Note: the PDK is modified. The flow below ran on ASAP7 with modified .lib files, in which the cells' delays, pin capacitances and power were randomly rescaled. The results are therefore not those of the original ASAP7. The other PDK files (.lef, .gds, wire RC) are unchanged.

<file path="src/rtl/johnson_counter.sv">
// Purpose : parameterised Johnson (twisted-ring) counter with decoded phase, wrap pulse and
//           illegal-state self-correction.
// Latency : all outputs are registered; each one changes one rising clk edge after the state it reflects.
// Flow    : free-running, with no enable or backpressure. An illegal state recovers to zero on the next edge.
//
// Ports:
//   clk    - rising-edge clock
//   reset  - asynchronous active-low reset; clears all state while low
//   out    - WIDTH-bit Johnson code (2*WIDTH legal states)
//   phase  - index 0..2*WIDTH-1 of out within the legal sequence
//   wrap   - one-cycle pulse when out returns to all-zeros from 0...01
//   err    - one-cycle pulse after an illegal state has been replaced by zero
module johnson_counter #(
  parameter int WIDTH = 4,
  parameter int PW    = $clog2(2*WIDTH)
) (
  input  logic             clk,
  input  logic             reset,
  output logic [WIDTH-1:0] out,
  output logic [PW-1:0]    phase,
  output logic             wrap,
  output logic             err
);

  // The last state of the sequence is 0...01. The state after it is all-zeros.
  localparam logic [WIDTH-1:0] LAST_CODE = WIDTH'(1);
  localparam logic [PW-1:0]    TWO_W     = PW'(2*WIDTH);

  logic [WIDTH-1:0] out_q,   out_d;
  logic [PW-1:0]    phase_q, phase_d;
  logic             wrap_q,  wrap_d;
  logic             err_q,   err_d;

  logic [WIDTH-2:0] edges;
  logic             legal;
  logic [PW-1:0]    ones;

  // A legal Johnson code is a single run of ones next to a single run of zeros.
  // Such a code has at most one place where adjacent bits differ.
  // The test (x & (x-1)) == 0 is true when x has at most one bit set.
  always_comb begin
    edges = out_q[WIDTH-1:1] ^ out_q[WIDTH-2:0];
    legal = ((edges & (edges - (WIDTH-1)'(1))) == '0);
  end

  always_comb begin
    out_d  = '0;
    wrap_d = 1'b0;
    err_d  = 1'b0;
    if (legal) begin
      out_d  = {~out_q[0], out_q[WIDTH-1:1]};
      wrap_d = (out_q == LAST_CODE);
    end else begin
      err_d  = 1'b1;
    end
  end

  // The phase is decoded from the next code. It is not counted separately.
  // This way phase cannot drift from out if a state is disturbed into another legal state.
  // For a code of leading ones, phase is the popcount. This includes all-zeros, which is phase 0.
  // For a code of leading zeros, phase is 2*WIDTH minus the popcount.
  always_comb begin
    ones = '0;
    for (int i = 0; i < WIDTH; i++) begin
      ones = ones + PW'(out_d[i]);
    end
    if (out_d[WIDTH-1] || (out_d == '0)) begin
      phase_d = ones;
    end else begin
      phase_d = TWO_W - ones;
    end
  end

  always_ff @(posedge clk or negedge reset) begin
    if (!reset) begin
      out_q   <= '0;
      phase_q <= '0;
      wrap_q  <= 1'b0;
      err_q   <= 1'b0;
    end else begin
      out_q   <= out_d;
      phase_q <= phase_d;
      wrap_q  <= wrap_d;
      err_q   <= err_d;
    end
  end

  assign out   = out_q;
  assign phase = phase_q;
  assign wrap  = wrap_q;
  assign err   = err_q;

endmodule

</file>
<file path="config.mk">
export PLATFORM = asap7
export DESIGN_NAME = johnson_counter
export DESIGN_NICKNAME = d
export VERILOG_FILES = /design/src/rtl/johnson_counter.sv
export SDC_FILE = /design/constraint.sdc
export NUM_CORES = 1
export LEC_CHECK = 0
export ABC_CLOCK_PERIOD_IN_PS = 220
export BUFFER_PORTS_ARGS = -buffer_cell BUFx2_ASAP7_75t_R
export CAP_MARGIN = 10
export CELL_PAD_IN_SITES_DETAIL_PLACEMENT = 1
export CELL_PAD_IN_SITES_GLOBAL_PLACEMENT = 2
export CORE_MARGIN = 3
export CORE_UTILIZATION = 32
export CORNER = TC
export CTS_CLUSTER_DIAMETER = 10
export CTS_CLUSTER_SIZE = 14
export DETAILED_ROUTE_END_ITERATION = 16
export PLACE_DENSITY = 0.8
export SYNTH_ARGS = -nofsm -noshare
export SYNTH_HDL_FRONTEND = slang
export SYNTH_SLANG_ARGS = --single-unit
export TC_NLDM_LIB_FILES = /design/modified/asap7sc7p5t_AO_RVT_TT_nldm_211120.lib /design/modified/asap7sc7p5t_INVBUF_RVT_TT_nldm_220122.lib /design/modified/asap7sc7p5t_OA_RVT_TT_nldm_211120.lib /design/modified/asap7sc7p5t_SIMPLE_RVT_TT_nldm_211120.lib /design/modified/asap7sc7p5t_SEQ_RVT_TT_nldm_220123.lib
</file>
<file path="constraint.sdc">
# times in ps, capacitances in fF
create_clock -name clk -period 220 [get_ports clk]
set_clock_uncertainty 15 [all_clocks]
set_input_delay 22 -clock clk [delete_from_list [all_inputs] [get_ports clk]]
set_output_delay 22 -clock clk [all_outputs]
set_load 0.5 [all_outputs]
</file>
<file path="asap7_excerpts/config.mk">
# From asap7/config.mk (excerpt)
# The design's config.mk overrides what is set with ?=.
export DONT_USE_CELLS          = *x1p*_ASAP7* *xp*_ASAP7*
export DONT_USE_CELLS          += SDF* ICG*
export IO_PLACER_H             ?= M4
export IO_PLACER_V             ?= M5
export PLACE_DENSITY ?= 0.60
export MIN_ROUTING_LAYER       ?= M2
export MIN_CLK_ROUTING_LAYER   ?= M4
export MAX_ROUTING_LAYER       ?= M7
</file>
<file path="asap7_excerpts/tech.lef">
# From asap7/lef/asap7_tech_1x_201209.lef (excerpt)
LAYER M1
  TYPE ROUTING ;
  DIRECTION VERTICAL ;
  PITCH 0.036 ;
  WIDTH 0.018 ;
END M1
LAYER M2
  TYPE ROUTING ;
  DIRECTION HORIZONTAL ;
  WIDTH 0.018 ;
  PITCH 0.045 0.036 ;
END M2
LAYER M3
  TYPE ROUTING ;
  DIRECTION VERTICAL ;
  PITCH 0.036 ;
  WIDTH 0.018 ;
END M3
LAYER M4
  TYPE ROUTING ;
  DIRECTION HORIZONTAL ;
  PITCH 0.048 ;
  WIDTH 0.024 ;
END M4
LAYER M5
  TYPE ROUTING ;
  DIRECTION VERTICAL ;
  PITCH 0.048 ;
  WIDTH 0.024 ;
END M5
LAYER M6
  TYPE ROUTING ;
  DIRECTION HORIZONTAL ;
  PITCH 0.064 ;
  WIDTH 0.032 ;
END M6
LAYER M7
  TYPE ROUTING ;
  DIRECTION VERTICAL ;
  PITCH 0.064 ;
  WIDTH 0.032 ;
  TYPE ROUTING ;
  DIRECTION VERTICAL ;
END M7
# From asap7/lef/asap7sc7p5t_28_R_1x_220121a.lef (excerpt)
SITE asap7sc7p5t
  CLASS CORE ;
  SIZE 0.054 BY 0.270 ;
END asap7sc7p5t
</file>
<file path="asap7_excerpts/setRC.tcl">
# From asap7/setRC.tcl (excerpt)
# Resistance in kohm and capacitance in fF, per um of wire. Final timing uses extracted values instead.
set_layer_rc -layer M2 -resistance 4.62311E-02 -capacitance 1.84542E-01
set_layer_rc -layer M3 -resistance 3.63251E-02 -capacitance 1.53955E-01
set_layer_rc -layer M4 -resistance 2.03083E-02 -capacitance 1.89434E-01
set_layer_rc -layer M5 -resistance 1.93005E-02 -capacitance 1.71593E-01
set_layer_rc -layer M6 -resistance 1.18619E-02 -capacitance 1.76146E-01
set_layer_rc -layer M7 -resistance 1.25311E-02 -capacitance 1.47030E-01
set_wire_rc -signal -resistance 3.23151E-02 -capacitance 1.73323E-01
set_wire_rc -clock -resistance 5.13971E-02 -capacitance 1.44549E-01
</file>
<file path="asap7_excerpts/modified/cells.lib">
/* Modified .lib (not the original ASAP7 values) */
/* An excerpt, not the whole library; the values are the modified ones that the flow read. It holds,
   for a selection of cell families, the type with the most total area after synthesis of run 1. It
   also covers part of the worst setup path after synthesis of run 1. Some of that path's arcs have
   their delay table, with only the index points near the path's slews and loads. Where several
   tables fit an arc's edges, the slowest sets its delay; tables that set no delay on this path are
   left out. Further tables are examples, with their first few index points only. Units and nominal
   conditions, the same in each file, are given once. Everything else is left out. */
/* /design/modified/asap7sc7p5t_AO_RVT_TT_nldm_211120.lib (modified) */
library (asap7sc7p5t_AO_RVT_TT_nldm_211120) {
  delay_model : table_lookup;
  capacitive_load_unit (1,ff);
  leakage_power_unit : "1pW";
  time_unit : "1ps";
  voltage_unit : "1V";
  nom_voltage : 0.7;
  lu_table_template (delay_template_7x7_x1) {
    variable_1 : input_net_transition;
    variable_2 : total_output_net_capacitance;
  }
  cell (AO21x1_ASAP7_75t_R) {
    area : 0.08748;
    leakage_power () {
      value : 87.3598;
    }
    pin (Y) {
      direction : output;
      function : "(A1 * A2) + (B)";
      max_capacitance : 46.08;
    }
    pin (A1) {
      direction : input;
      capacitance : 0.500422;
      rise_capacitance : 0.500422;
      fall_capacitance : 0.492731;
    }
    pin (A2) {
      direction : input;
      capacitance : 0.513018;
      rise_capacitance : 0.513018;
      fall_capacitance : 0.512649;
    }
    pin (B) {
      direction : input;
      capacitance : 0.513663;
      rise_capacitance : 0.508059;
      fall_capacitance : 0.513663;
    }
  }
  cell (AOI21x1_ASAP7_75t_R) {
    area : 0.11664;
    pin (Y) {
      direction : output;
      function : "(!A1 * !B) + (!A2 * !B)";
      max_capacitance : 23.04;
      timing () {
        related_pin : "B";
        timing_sense : negative_unate;
        timing_type : combinational;
        when : "(A1 * !A2)";
        cell_rise (delay_template_7x7_x1) {
          index_1 ("5, 10, 20");
          index_2 ("0.36, 0.72");
          values ( \
            "9.15407, 10.6871", \
            "10.7169, 12.2243", \
            "13.6002, 15.4758" \
          );
        }
      }
    }
    pin (A1) {
      direction : input;
      capacitance : 1.00127;
      rise_capacitance : 0.988947;
      fall_capacitance : 1.00127;
    }
    pin (A2) {
      direction : input;
      capacitance : 0.86696;
      rise_capacitance : 0.86696;
      fall_capacitance : 0.866219;
    }
    pin (B) {
      direction : input;
      capacitance : 1.02093;
      rise_capacitance : 1.02093;
      fall_capacitance : 1.01916;
    }
  }
}
/* /design/modified/asap7sc7p5t_INVBUF_RVT_TT_nldm_220122.lib (modified) */
library (asap7sc7p5t_INVBUF_RVT_TT_nldm_211120) {
  lu_table_template (delay_template_7x7_x1) {
    variable_1 : input_net_transition;
    variable_2 : total_output_net_capacitance;
  }
  power_lut_template (power_template_7x7_x1) {
    variable_1 : input_transition_time;
    variable_2 : total_output_net_capacitance;
  }
  cell (BUFx2_ASAP7_75t_R) {
    area : 0.0729;
    leakage_power () {
      value : 148.704;
    }
    pin (Y) {
      direction : output;
      function : "A";
      max_capacitance : 92.16;
      internal_power () {
        related_pin : "A";
        rise_power (power_template_7x7_x1) {
          index_1 ("5, 10");
          index_2 ("1.44, 2.88");
          values ( \
            "0.175531, 0.183925", \
            "0.171849, 0.179547" \
          );
        }
      }
    }
    pin (A) {
      direction : input;
      capacitance : 0.416738;
      rise_capacitance : 0.416738;
      fall_capacitance : 0.416699;
    }
  }
  cell (BUFx6f_ASAP7_75t_R) {
    area : 0.1458;
    pin (Y) {
      direction : output;
      function : "A";
      max_capacitance : 184.32;
      timing () {
        related_pin : "A";
        timing_sense : positive_unate;
        timing_type : combinational;
        cell_fall (delay_template_7x7_x1) {
          index_1 ("5, 10, 20, 40");
          index_2 ("2.88, 5.76");
          values ( \
            "9.35492, 10.6815", \
            "10.4346, 11.7624", \
            "12.5436, 13.8526", \
            "16.0915, 17.4654" \
          );
        }
      }
    }
    pin (A) {
      direction : input;
      capacitance : 0.938239;
      rise_capacitance : 0.937318;
      fall_capacitance : 0.938239;
    }
  }
  cell (INVx1_ASAP7_75t_R) {
    area : 0.04374;
    leakage_power () {
      value : 38.8807;
    }
    pin (Y) {
      direction : output;
      function : "!A";
      max_capacitance : 46.08;
      timing () {
        related_pin : "A";
        timing_sense : negative_unate;
        timing_type : combinational;
        cell_rise (delay_template_7x7_x1) {
          index_1 ("5, 10");
          index_2 ("0.72, 1.44, 2.88");
          values ( \
            "5.24943, 7.47935, 11.8374", \
            "6.61151, 8.82808, 13.1578" \
          );
        }
      }
    }
    pin (A) {
      direction : input;
      capacitance : 0.508341;
      rise_capacitance : 0.508341;
      fall_capacitance : 0.508111;
    }
  }
}
/* /design/modified/asap7sc7p5t_OA_RVT_TT_nldm_211120.lib (modified) */
library (asap7sc7p5t_OA_RVT_TT_nldm_211120) {
  lu_table_template (delay_template_7x7_x1) {
    variable_1 : input_net_transition;
    variable_2 : total_output_net_capacitance;
  }
  cell (OA211x2_ASAP7_75t_R) {
    area : 0.11664;
    leakage_power () {
      value : 163.199;
    }
    pin (Y) {
      direction : output;
      function : "(A1 * B * C) + (A2 * B * C)";
      max_capacitance : 92.16;
    }
    pin (A1) {
      direction : input;
      capacitance : 0.463687;
      rise_capacitance : 0.458967;
      fall_capacitance : 0.463687;
    }
    pin (A2) {
      direction : input;
      capacitance : 0.491063;
      rise_capacitance : 0.490818;
      fall_capacitance : 0.491063;
    }
    pin (B) {
      direction : input;
      capacitance : 0.374121;
      rise_capacitance : 0.374121;
      fall_capacitance : 0.368172;
    }
    pin (C) {
      direction : input;
      capacitance : 0.384231;
      rise_capacitance : 0.384231;
      fall_capacitance : 0.376063;
    }
  }
  cell (OA21x2_ASAP7_75t_R) {
    area : 0.10206;
    pin (Y) {
      direction : output;
      function : "(A1 * B) + (A2 * B)";
      max_capacitance : 92.16;
      timing () {
        related_pin : "A1";
        timing_sense : positive_unate;
        timing_type : combinational;
        cell_fall (delay_template_7x7_x1) {
          index_1 ("5, 10");
          index_2 ("1.44, 2.88");
          values ( \
            "16.94, 19.4154", \
            "17.8329, 20.3015" \
          );
        }
      }
    }
    pin (A1) {
      direction : input;
      capacitance : 0.52695;
      rise_capacitance : 0.519788;
      fall_capacitance : 0.52695;
    }
    pin (A2) {
      direction : input;
      capacitance : 0.555646;
      rise_capacitance : 0.554728;
      fall_capacitance : 0.555646;
    }
    pin (B) {
      direction : input;
      capacitance : 0.544021;
      rise_capacitance : 0.544021;
      fall_capacitance : 0.536855;
    }
  }
}
/* /design/modified/asap7sc7p5t_SIMPLE_RVT_TT_nldm_211120.lib (modified) */
library (asap7sc7p5t_SIMPLE_RVT_TT_nldm_211120) {
  lu_table_template (delay_template_7x7_x1) {
    variable_1 : input_net_transition;
    variable_2 : total_output_net_capacitance;
  }
  power_lut_template (power_template_7x7_x1) {
    variable_1 : input_transition_time;
    variable_2 : total_output_net_capacitance;
  }
  cell (AND2x2_ASAP7_75t_R) {
    area : 0.08748;
    leakage_power () {
      value : 194.722;
    }
    pin (Y) {
      direction : output;
      function : "(A * B)";
      max_capacitance : 92.16;
      internal_power () {
        related_pin : "B";
        rise_power (power_template_7x7_x1) {
          index_1 ("5, 10, 20");
          index_2 ("1.44, 2.88, 5.76");
          values ( \
            "0.106809, 0.111645, 0.116596", \
            "0.104746, 0.109529, 0.114593", \
            "0.10103, 0.103806, 0.108223" \
          );
        }
      }
    }
    pin (A) {
      direction : input;
      capacitance : 0.376994;
      rise_capacitance : 0.376994;
      fall_capacitance : 0.36668;
    }
    pin (B) {
      direction : input;
      capacitance : 0.410531;
      rise_capacitance : 0.410299;
      fall_capacitance : 0.410531;
    }
  }
  cell (AND2x4_ASAP7_75t_R) {
    area : 0.1458;
    pin (Y) {
      direction : output;
      function : "(A * B)";
      max_capacitance : 184.32;
      timing () {
        related_pin : "A";
        timing_sense : positive_unate;
        timing_type : combinational;
        cell_fall (delay_template_7x7_x1) {
          index_1 ("5, 10");
          index_2 ("2.88, 5.76, 11.52");
          values ( \
            "14.276, 16.5565, 20.4641", \
            "15.5685, 17.8537, 21.7626" \
          );
        }
      }
    }
    pin (A) {
      direction : input;
      capacitance : 0.7978;
      rise_capacitance : 0.7978;
      fall_capacitance : 0.780109;
    }
    pin (B) {
      direction : input;
      capacitance : 0.769405;
      rise_capacitance : 0.768651;
      fall_capacitance : 0.769405;
    }
  }
  cell (NAND2x1_ASAP7_75t_R) {
    area : 0.08748;
    leakage_power () {
      value : 86.6737;
    }
    pin (Y) {
      direction : output;
      function : "(!A) + (!B)";
      max_capacitance : 46.08;
      timing () {
        related_pin : "A";
        timing_sense : negative_unate;
        timing_type : combinational;
        cell_rise (delay_template_7x7_x1) {
          index_1 ("5, 10, 20");
          index_2 ("0.72, 1.44, 2.88");
          values ( \
            "7.78283, 10.006, 14.3421", \
            "9.06937, 11.3655, 15.6871", \
            "11.813, 14.0659, 18.4411" \
          );
        }
      }
    }
    pin (A) {
      direction : input;
      capacitance : 0.792146;
      rise_capacitance : 0.792146;
      fall_capacitance : 0.763177;
    }
    pin (B) {
      direction : input;
      capacitance : 0.792265;
      rise_capacitance : 0.791074;
      fall_capacitance : 0.792265;
    }
  }
  cell (NOR2x1_ASAP7_75t_R) {
    area : 0.08748;
    leakage_power () {
      value : 75.4978;
    }
    pin (Y) {
      direction : output;
      function : "(!A * !B)";
      max_capacitance : 46.08;
      timing () {
        related_pin : "A";
        timing_sense : negative_unate;
        timing_type : combinational;
        cell_rise (delay_template_7x7_x1) {
          index_1 ("5, 10");
          index_2 ("0.72, 1.44");
          values ( \
            "5.98252, 7.79102", \
            "6.95173, 8.77451" \
          );
        }
      }
    }
    pin (A) {
      direction : input;
      capacitance : 0.86117;
      rise_capacitance : 0.828819;
      fall_capacitance : 0.86117;
    }
    pin (B) {
      direction : input;
      capacitance : 0.874775;
      rise_capacitance : 0.874775;
      fall_capacitance : 0.872651;
    }
  }
  cell (TIEHIx1_ASAP7_75t_R) {
    area : 0.04374;
    leakage_power () {
      value : 0.613783;
    }
    pin (H) {
      direction : output;
      function : "1";
    }
  }
}
/* /design/modified/asap7sc7p5t_SEQ_RVT_TT_nldm_220123.lib (modified) */
library (asap7sc7p5t_SEQ_RVT_TT_nldm_220123) {
  lu_table_template (delay_template_7x7) {
    variable_1 : input_net_transition;
    variable_2 : total_output_net_capacitance;
  }
  power_lut_template (passive_power_template_7x1) {
    variable_1 : input_transition_time;
  }
  cell (DFFASRHQNx1_ASAP7_75t_R) {
    area : 0.37908;
    leakage_power () {
      value : 300.097;
    }
    pin (QN) {
      direction : output;
      function : "IQN";
      max_capacitance : 46.08;
      timing () {
        related_pin : "CLK";
        timing_sense : non_unate;
        timing_type : rising_edge;
        cell_fall (delay_template_7x7) {
          index_1 ("5, 10");
          index_2 ("0.72, 1.44");
          values ( \
            "58.0711, 64.5276", \
            "59.9709, 66.4423" \
          );
        }
      }
    }
    pin (CLK) {
      direction : input;
      capacitance : 0.486044;
      rise_capacitance : 0.486044;
      fall_capacitance : 0.484151;
      internal_power () {
        when : "(!D * !RESETN * !SETN * !QN)";
        rise_power (passive_power_template_7x1) {
          index_1 ("5, 10");
          values ( \
            "0.259004, 0.256185" \
          );
        }
      }
    }
    pin (D) {
      direction : input;
      capacitance : 0.589763;
      rise_capacitance : 0.589763;
      fall_capacitance : 0.586693;
    }
    pin (RESETN) {
      direction : input;
      capacitance : 0.776779;
      rise_capacitance : 0.776779;
      fall_capacitance : 0.77419;
    }
    pin (SETN) {
      direction : input;
      capacitance : 1.13342;
      rise_capacitance : 1.1311;
      fall_capacitance : 1.13342;
    }
    ff (IQN,IQNN) {
      clear : "!SETN";
      clocked_on : "CLK";
      next_state : "!D";
      preset : "!RESETN";
    }
  }
}
</file>
Results with the modified .lib:
### Word level (Yosys, flattened, before mapping)

Index checks and enable logic that the tools add are counted.

* logic and storage cells: 20
* register bits: 9

* multiplexer cells: 4
* bitwise gates (word level): 3
* $add $sub $neg: 5
* reduce and logical (&&, ||, !) cells: 3
* equal/unequal tests: 1

Operator list (number)
* == test 4 x 1 -> 1 bit (second input constant): 1
* zero test 4 bit: 1
* 2-to-1 mux 4 bit: 1
* adder 2 x 1 -> 3 bit: 1
* adder 3 x 1 -> 3 bit: 1
* bitwise AND 3 bit: 1
* zero test 3 bit: 1
* 2-to-1 mux 3 bit: 1
* subtractor 1 x 3 -> 3 bit (first input constant): 1
* subtractor 3 x 1 -> 3 bit (second input constant): 1
* XOR 3 bit: 1
* adder 1 x 1 -> 2 bit: 1
* 2-to-1 mux 1 bit: 2
* logical OR 1 bit: 1
* NOT 1 bit: 1

### Depth between registers and ports, before layout

Gate-level depths: netlist of run 1.

* depth after elaboration: 10
* depth in mapped cells: 5
* mapped depth without buffers: 3

### Least setup slack after synthesis of run 1

Ideal clock, no wire load.

* path type: flip-flop to flip-flop
* start point: register out_q[1], in the netlist out[1]
* end point: register err_q, in the netlist err
* buffers on the path: 2
* required time: 180.0 ps
* arrival: 121.3 ps
* library setup time: 25.0 ps
* stages on the path, launching flop included: 6
* path slack: 58.7 ps
* clock period less this slack: 161.3 ps
* path through: DFFASRHQNx1 -> BUFx6f -> AND2x4 -> OA21x2 -> BUFx6f -> AOI21x1

* longest elaborated chain between the ends: 5

Ends and longest elaborated chain
* start, declared: line 29 `logic [WIDTH-1:0] out_q, out_d;`
* start signal, assigned: line 81 `out_q <= out_d;`
* XOR 3 bit *: line 42 `edges = out_q[WIDTH-1:1] ^ out_q[WIDTH-2:0];`
* subtractor 3 x 1 -> 3 bit: line 43 `legal = ((edges & (edges - (WIDTH-1)'(1))) == '0);`
* bitwise AND 3 bit *: line 43
* zero test 3 bit *: line 43
* 2-to-1 mux 1 bit *: line 50 `if (legal) begin`
* net err_d: line 32 `logic err_q, err_d;`
* end signal, assigned: line 84 `err_q <= err_d;`
* end, declared: line 32

The timed path passes the listed nets; every way through them passes the cells marked *.

### Use of the excerpt's cells after synthesis of run 1

Cells by type
* DFFASRHQNx1: number 8, area of all instances 3.033 µm²
* BUFx2: number 4, area of all instances 0.292 µm²
* BUFx6f: number 2, area of all instances 0.292 µm²
* AND2x2: number 3, area of all instances 0.262 µm²
* AO21x1: number 3, area of all instances 0.262 µm²
* NOR2x1: number 3, area of all instances 0.262 µm²
* OA211x2: number 2, area of all instances 0.233 µm²
* INVx1: number 5, area of all instances 0.219 µm²
* AND2x4: number 1, area of all instances 0.146 µm²
* AOI21x1: number 1, area of all instances 0.117 µm²
* OA21x2: number 1, area of all instances 0.102 µm²
* NAND2x1: number 1, area of all instances 0.087 µm²
* TIEHIx1: number 1, area of all instances 0.044 µm²
* types not in the excerpt (5): number 7, area of all instances 0.612 µm²
* all cells: number 42, area of all instances 5.963 µm²

### Slew, load and delay along the worst setup path after synthesis of run 1

Ideal clock, no wire load.

* path type: flip-flop to flip-flop
* clock arrival at the launching flip-flop: 0.0 ps

Arc by arc
* DFFASRHQNx1: arc CLK -> QN, edges rise -> fall, input transition 0.0 ps, load 0.94 fF, cell delay 58.1 ps
* BUFx6f: arc A -> Y, edges fall -> fall, input transition 25.7 ps, load 4.93 fF, cell delay 14.5 ps
* AND2x4: arc A -> Y, edges fall -> fall, input transition 6.3 ps, load 1.56 fF, cell delay 13.6 ps
* OA21x2: arc A1 -> Y, edges fall -> fall, input transition 5.6 ps, load 0.94 fF, cell delay 16.2 ps
* BUFx6f: arc A -> Y, edges fall -> fall, input transition 6.9 ps, load 1.61 fF, cell delay 9.2 ps
* AOI21x1: arc B -> Y, edges fall -> rise, input transition 3.8 ps, load 0.59 fF, cell delay 9.8 ps

* arrival: 121.3 ps
* required time: 180.0 ps
* path slack: 58.7 ps

Results with the modified .lib:
==> flow_summary.toml, run 1 <==
[die]
fp.dieW_um = 10.3
die_h_um = 10.3
start_util_pct = 34.5
rows = 15
core_um2 = 17.3
ios = 11
die_area_um2 = 106

[clock_network]
cts.path.max_buffers = 2
postCtsSetupBuffers = 0
cts-root-buf = "BUFx2"
h-tree-depth = 1
cts_inserted_buffers = 3
cts_resized = 0
hold_buffers = 4
cts_tree = "done"
clkTransAtPathRegs_ps = 9
cts.sink_count = 8
clk_latency_ps = 21

[global_routing]
grt_max_degree = 9
grt_usage_pct = 1.55
grt_pass1_wl_um = 198
grt.overflow.total = 0
grt_pass1_vias = 369

[layout]
area_growth_pct = 31.8
multi_input_area_um2 = 1.71
final_layout_size_suffix_gt1_share_pct = 50.8
layout.nets = 65
nFillCells = 126
num_antenna_cells = 0
ff_latch_area_um2 = 3.03
finish.utilization_pct = 45.5

[timing]
period_minus_slack_ps = 173
slew_headroom_pct = 81.3
setup_viol = 0
tightest_slew_ps = 59.7
fin_crit_sh_pct = 78.8
fmax_ghz = 5.77
setup_slack_ps = 46.6
setup_tns_ps = 0
rsz0062_at_grt = "false"
drv_slew = 0
hold_viol = 0

[route]
first_pass_iters = 4
viasPerCell = 3.99
finalWirelength_um = 122
wl_per_cell_um = 1.34
postRouteAntennaNets = 0
drc = 0
vias = 363
drtIter0Drc = 17

[pwr]
leakage_nw = 6.89
power_density_nw_per_um2 = 7480
swShare_pct = 27.6
power_switching_uw = 16.2
p_seq_share_pct = 46.2
peakVddDrop_v = 0.00184
p_comb_share_pct = 5.6
clkPwrFrac_pct = 48.2
intPower_uw = 42.6

[placed_design]
dp_slack_ps = 44.2
place.gp.congestion = 0.456
detailed_place_hpwl_um = 94.8
portBuffers = 10

[critical_path]
critPathRequiredTime_ps = 206
worstSetupEndpointType = "register"
critPathArrivalTime_ps = 159
critical_path_class = "register to register"
startpoint_type = "register"
crit_fanout = 6

[outcome]
outcome = "finished clean"

[synth]
ys_ff_latch = 8
synth_cells = 42
synth-seq-area-share_pct = 50.9
synth_cell_types = 18
netlist_area_um2 = 5.96
ys.warnings.count = 1
avgSynthCellArea_um2 = 0.142

[flow_run]
drv_cap = 0

[min_path]
hold_path_class = "input pin to async pin"
## stage by stage
step | cells | area [µm²] | power (mW) | hold WS [ps]
floorplan | 49 | 6.27 | 0.0286 | -16.5
global placement | 84 | 7.35 | 0.0296 | -4.85
detailed placement | 84 | 7.35 | 0.0296 | -4.57
CTS | 91 | 7.86 | 0.0584 | 4.99
global route | 91 | 7.86 | 0.0610 | 6.24
finish | 91 | 7.86 | 0.0588 | 4.99
## kinds of logic (layout without fill, tap and decap cells)
logic type,count (synthesis),in the layout,share of synthesized area [%]
other cells,1,8,0.733
simple gates,9,9,14.2
buf+inv,16,28,19.8
compound gates,8,8,14.4
flops,8,8,50.9
## sequential cells by signal, summed over array words and instances (netlist names)
name,flops
err,1
wrap,1
phase,3
out,3
## power by group through the flow
stage | Combinational, mW | Sequential [mW] | Clock (mW)
finish | 0.00331 | 0.0271 | 0.0283
global route | 0.00358 | 0.0271 | 0.0304
CTS | 0.00325 | 0.0271 | 0.0280
detailed placement | 0.00211 | 0.0275 | 0
global placement | 0.00207 | 0.0275 | 0
floorplan | 0.00101 | 0.0275 | 0
## path summary, 6_finish.rpt
check	from	end	slack [ps]	cells past startpoint
worst max-delay path	phase[2]	err	47	3
worst min-delay path	reset	phase[1]	5	5
worst max register to register	phase[2]	err	47	3
worst min register to register	out[3]	err	51	2
max in group asynchronous	reset	out[3]	169	5
min in group clk	out[3]	err	51	2
## final cells by class
| cell class | instances | share of cell area (%) |
|---|---|---|
| repair buffers | 17 | 16.3 |
| clock buffers | 3 | 2.78 |
| multi-input cells | 17 | 21.7 |
| tie cells | 8 | 4.45 |
| well taps | 30 | 11.1 |
| flip-flops and latches | 8 | 38.6 |
| inverters | 8 | 5.01 |
## worst max-delay path, cell delays in order, from the launching register on
cell         delay, ps
DFFASRHQNx1         84
AND2x4              24
OA21x2              18
AOI21x1             12
## per-layer routing
| layer | GRT usage [%] | wire length (µm) | vias to the layer above |
|---|---|---|---|
| M1 | - | - | 151 |
| M2 | 3.02 | 46 | 188 |
| M3 | 2.23 | 53 | 19 |
| M4 | 0.887 | 16 | 5 |
| M5 | 1.64 | 6 | 0 |
| M6 | 0 | 0 | 0 |
| M7 | 0 | 0 | - |
## cells in the mapped netlist
master,n,area share [%]
AND2x2,3,4.4
BUFx3,1,1.5
AND2x4,1,2.4
TIEHIx1,1,0.73
OA211x2,2,3.9
AND3x1,1,1.5
NOR2x1,3,4.4
AO21x1,3,4.4
AOI21x1,1,2.0
INVx2,3,2.9
INVx1,5,3.7
NAND2x1,1,1.5
OA21x2,1,1.7
BUFx4f,1,2.0
OA22x2,1,2.4
BUFx6f,2,4.9
DFFASRHQNx1,8,51
BUFx2,4,4.9
## placed cells by master, fill, tap and decap left out
master	count
AND2x4	1
OA22x2	1
AND3x1	1
AO21x1	3
AND2x2	3
NOR2x1	3
TIEHIx1	8
BUFx3	3
AOI21x1	1
OA211x2	2
OA21x2	1
INVx1	5
DFFASRHQNx1	8
NAND2x1	1
INVx2	3
BUFx2	17
Power figures use the tool's default switching activity.
==> inputs of run 2 (changes only) <==
--- a/config.mk
+++ b/config.mk
@@ -5,7 +5,7 @@
 export SDC_FILE = /design/constraint.sdc
 export NUM_CORES = 1
 export LEC_CHECK = 0
-export ABC_CLOCK_PERIOD_IN_PS = 220
+export ABC_CLOCK_PERIOD_IN_PS = 180
 export BUFFER_PORTS_ARGS = -buffer_cell BUFx2_ASAP7_75t_R
 export CAP_MARGIN = 10
 export CELL_PAD_IN_SITES_DETAIL_PLACEMENT = 1
==> constraint.sdc (replaced) <==
# times in ps, capacitances in fF
create_clock -name clk -period 180 [get_ports clk]
set_clock_uncertainty 15 [all_clocks]
set_input_delay 18 -clock clk [delete_from_list [all_inputs] [get_ports clk]]
set_output_delay 18 -clock clk [all_outputs]
set_load 0.5 [all_outputs]
Results with the modified .lib:
==> run 2 against run 1 <==
Compared with the run above:
- fmax up 3.0%
- highest routed layer unchanged
- core utilization up 0.51 points
- total power up 20%
- largest power group unchanged
==> flow_summary.toml, run 2 (same netlist as run 1, synthesis figures left out) <==
[outcome]
outcome = "finished clean"

[timing]
slew_headroom_pct = 87.0
setup_tns_ps = 0
period_minus_slack_ps = 168
fin_crit_sh_pct = 93.5
fmax_ghz = 5.94
setup_viol = 0
hold_viol = 0
rsz0062_at_grt = "false"
tightest_slew_ps = 41.6
drv_slew = 0

[layout]
finish.utilization_pct = 46.0
mostFrequentLayoutCell = "BUFx2"
layout_common_cells = "BUFx2, DFFASRHQNx1, TIEHIx1"
num_antenna_cells = 0
final_area_um2 = 7.95
area_growth_pct = 33.3
layout.nets = 66
final_layout_size_suffix_gt1_share_pct = 51.6

[critical_path]
timing.rr.start = "out[1]"
crit_fanout = 5
startpoint = "out[1]"
critPathArrivalTime_ps = 152
worstSetupEndpointType = "register"
critical_path_class = "register to register"
critPathRequiredTime_ps = 164
startpoint_type = "register"

[flow_run]
drv_cap = 0

[clock_network]
cts-root-buf = "BUFx2"
cts_inserted_buffers = 3
h-tree-depth = 1
cts_resized = 0
clkTransAtPathRegs_ps = 9
postCtsSetupBuffers = 0
cts.path.max_buffers = 2
clk_latency_ps = 20
cts_tree = "done"
cts.sink_count = 8

[die]
die_h_um = 10.3
ios = 11
start_util_pct = 34.5
rows = 15
core_um2 = 17.3
fp.dieW_um = 10.3
die_area_um2 = 106

[pwr]
peakVddDrop_v = 0.00200
power_density_nw_per_um2 = 8890
leakage_nw = 7.12
total_power_uw = 70.6

[route]
wl_per_cell_um = 1.28
finalWirelength_um = 118
drtIter0Drc = 20
vias = 369
drc = 0
first_pass_iters = 2
viasPerCell = 4.01
postRouteAntennaNets = 0

[placed_design]
detailed_place_hpwl_um = 103
place.gp.congestion = 0.459
placed_area_um2 = 7.44
portBuffers = 10

[global_routing]
grt_pass1_wl_um = 189
grt_max_degree = 9
grt.overflow.total = 0
grt_pass1_vias = 366
grt_usage_pct = 1.46

[min_path]
hold_path_class = "input pin to async pin"
==> run 2: worst max-delay path, stage by stage, from the launching register on <==
cell,delay [ps]
DFFASRHQNx1,69
BUFx3,18
AND2x4,15
OA21x2,18
AOI21x1,12
==> run 2: power breakdown <==
group / internal, mW / switching (mW) / total (mW)
logic: 0.00143 / 0.00257 / 0.00401
registers: 0.0332 / 0 / 0.0332
clock network: 0.0174 / 0.0160 / 0.0334
total: 0.0520 / 0.0186 / 0.0706
==> run 2: per-layer routing <==
layer,vias up,global-route usage [%],wire length [µm]
M1,153,-,-
M5,0,1.38,10
M4,5,0.998,15
M7,-,0,0
M2,192,2.74,47
M3,19,2.23,45
M6,0,0,0
==> run 2: metrics by stage <==
stage	std cells	hold WS (ps)	setup slack, ps
after floorplan	49	-20.5	18.7
after global placement	85	-8.89	11.2
after detailed placement	85	-8.77	9.31
after CTS	92	0.578	10.4
after global routing	92	2.09	7.38
final	92	1.32	11.6
==> run 2: area by class of cell <==
class	count	area (µm²)
tie	8	0.350
multi-input combinational	17	1.71
fill	137	9.33
timing repair buffer	18	1.37
clock buffer	3	0.219
inverter	8	0.394
sequential	8	3.03
tap	30	0.875
==> run 2: worst paths after layout <==
| check | end | slack, ps | cells past startpoint |
|---|---|---|---|
| max in group asynchronous | out[1] | 133 | 5 |
| hold / removal | phase[1] | 1 | 5 |
| hold reg to reg | err | 52 | 2 |
| min in group clk | err | 52 | 2 |
| setup / recovery | err | 12 | 4 |
| setup reg to reg | err | 12 | 4 |
==> run 2: repair_timing <==
item / in CTS / in global routing
setup endpoints to repair: 0 / 0
hold buffers: 4 / 0
hold endpoints to repair: 8 / 0
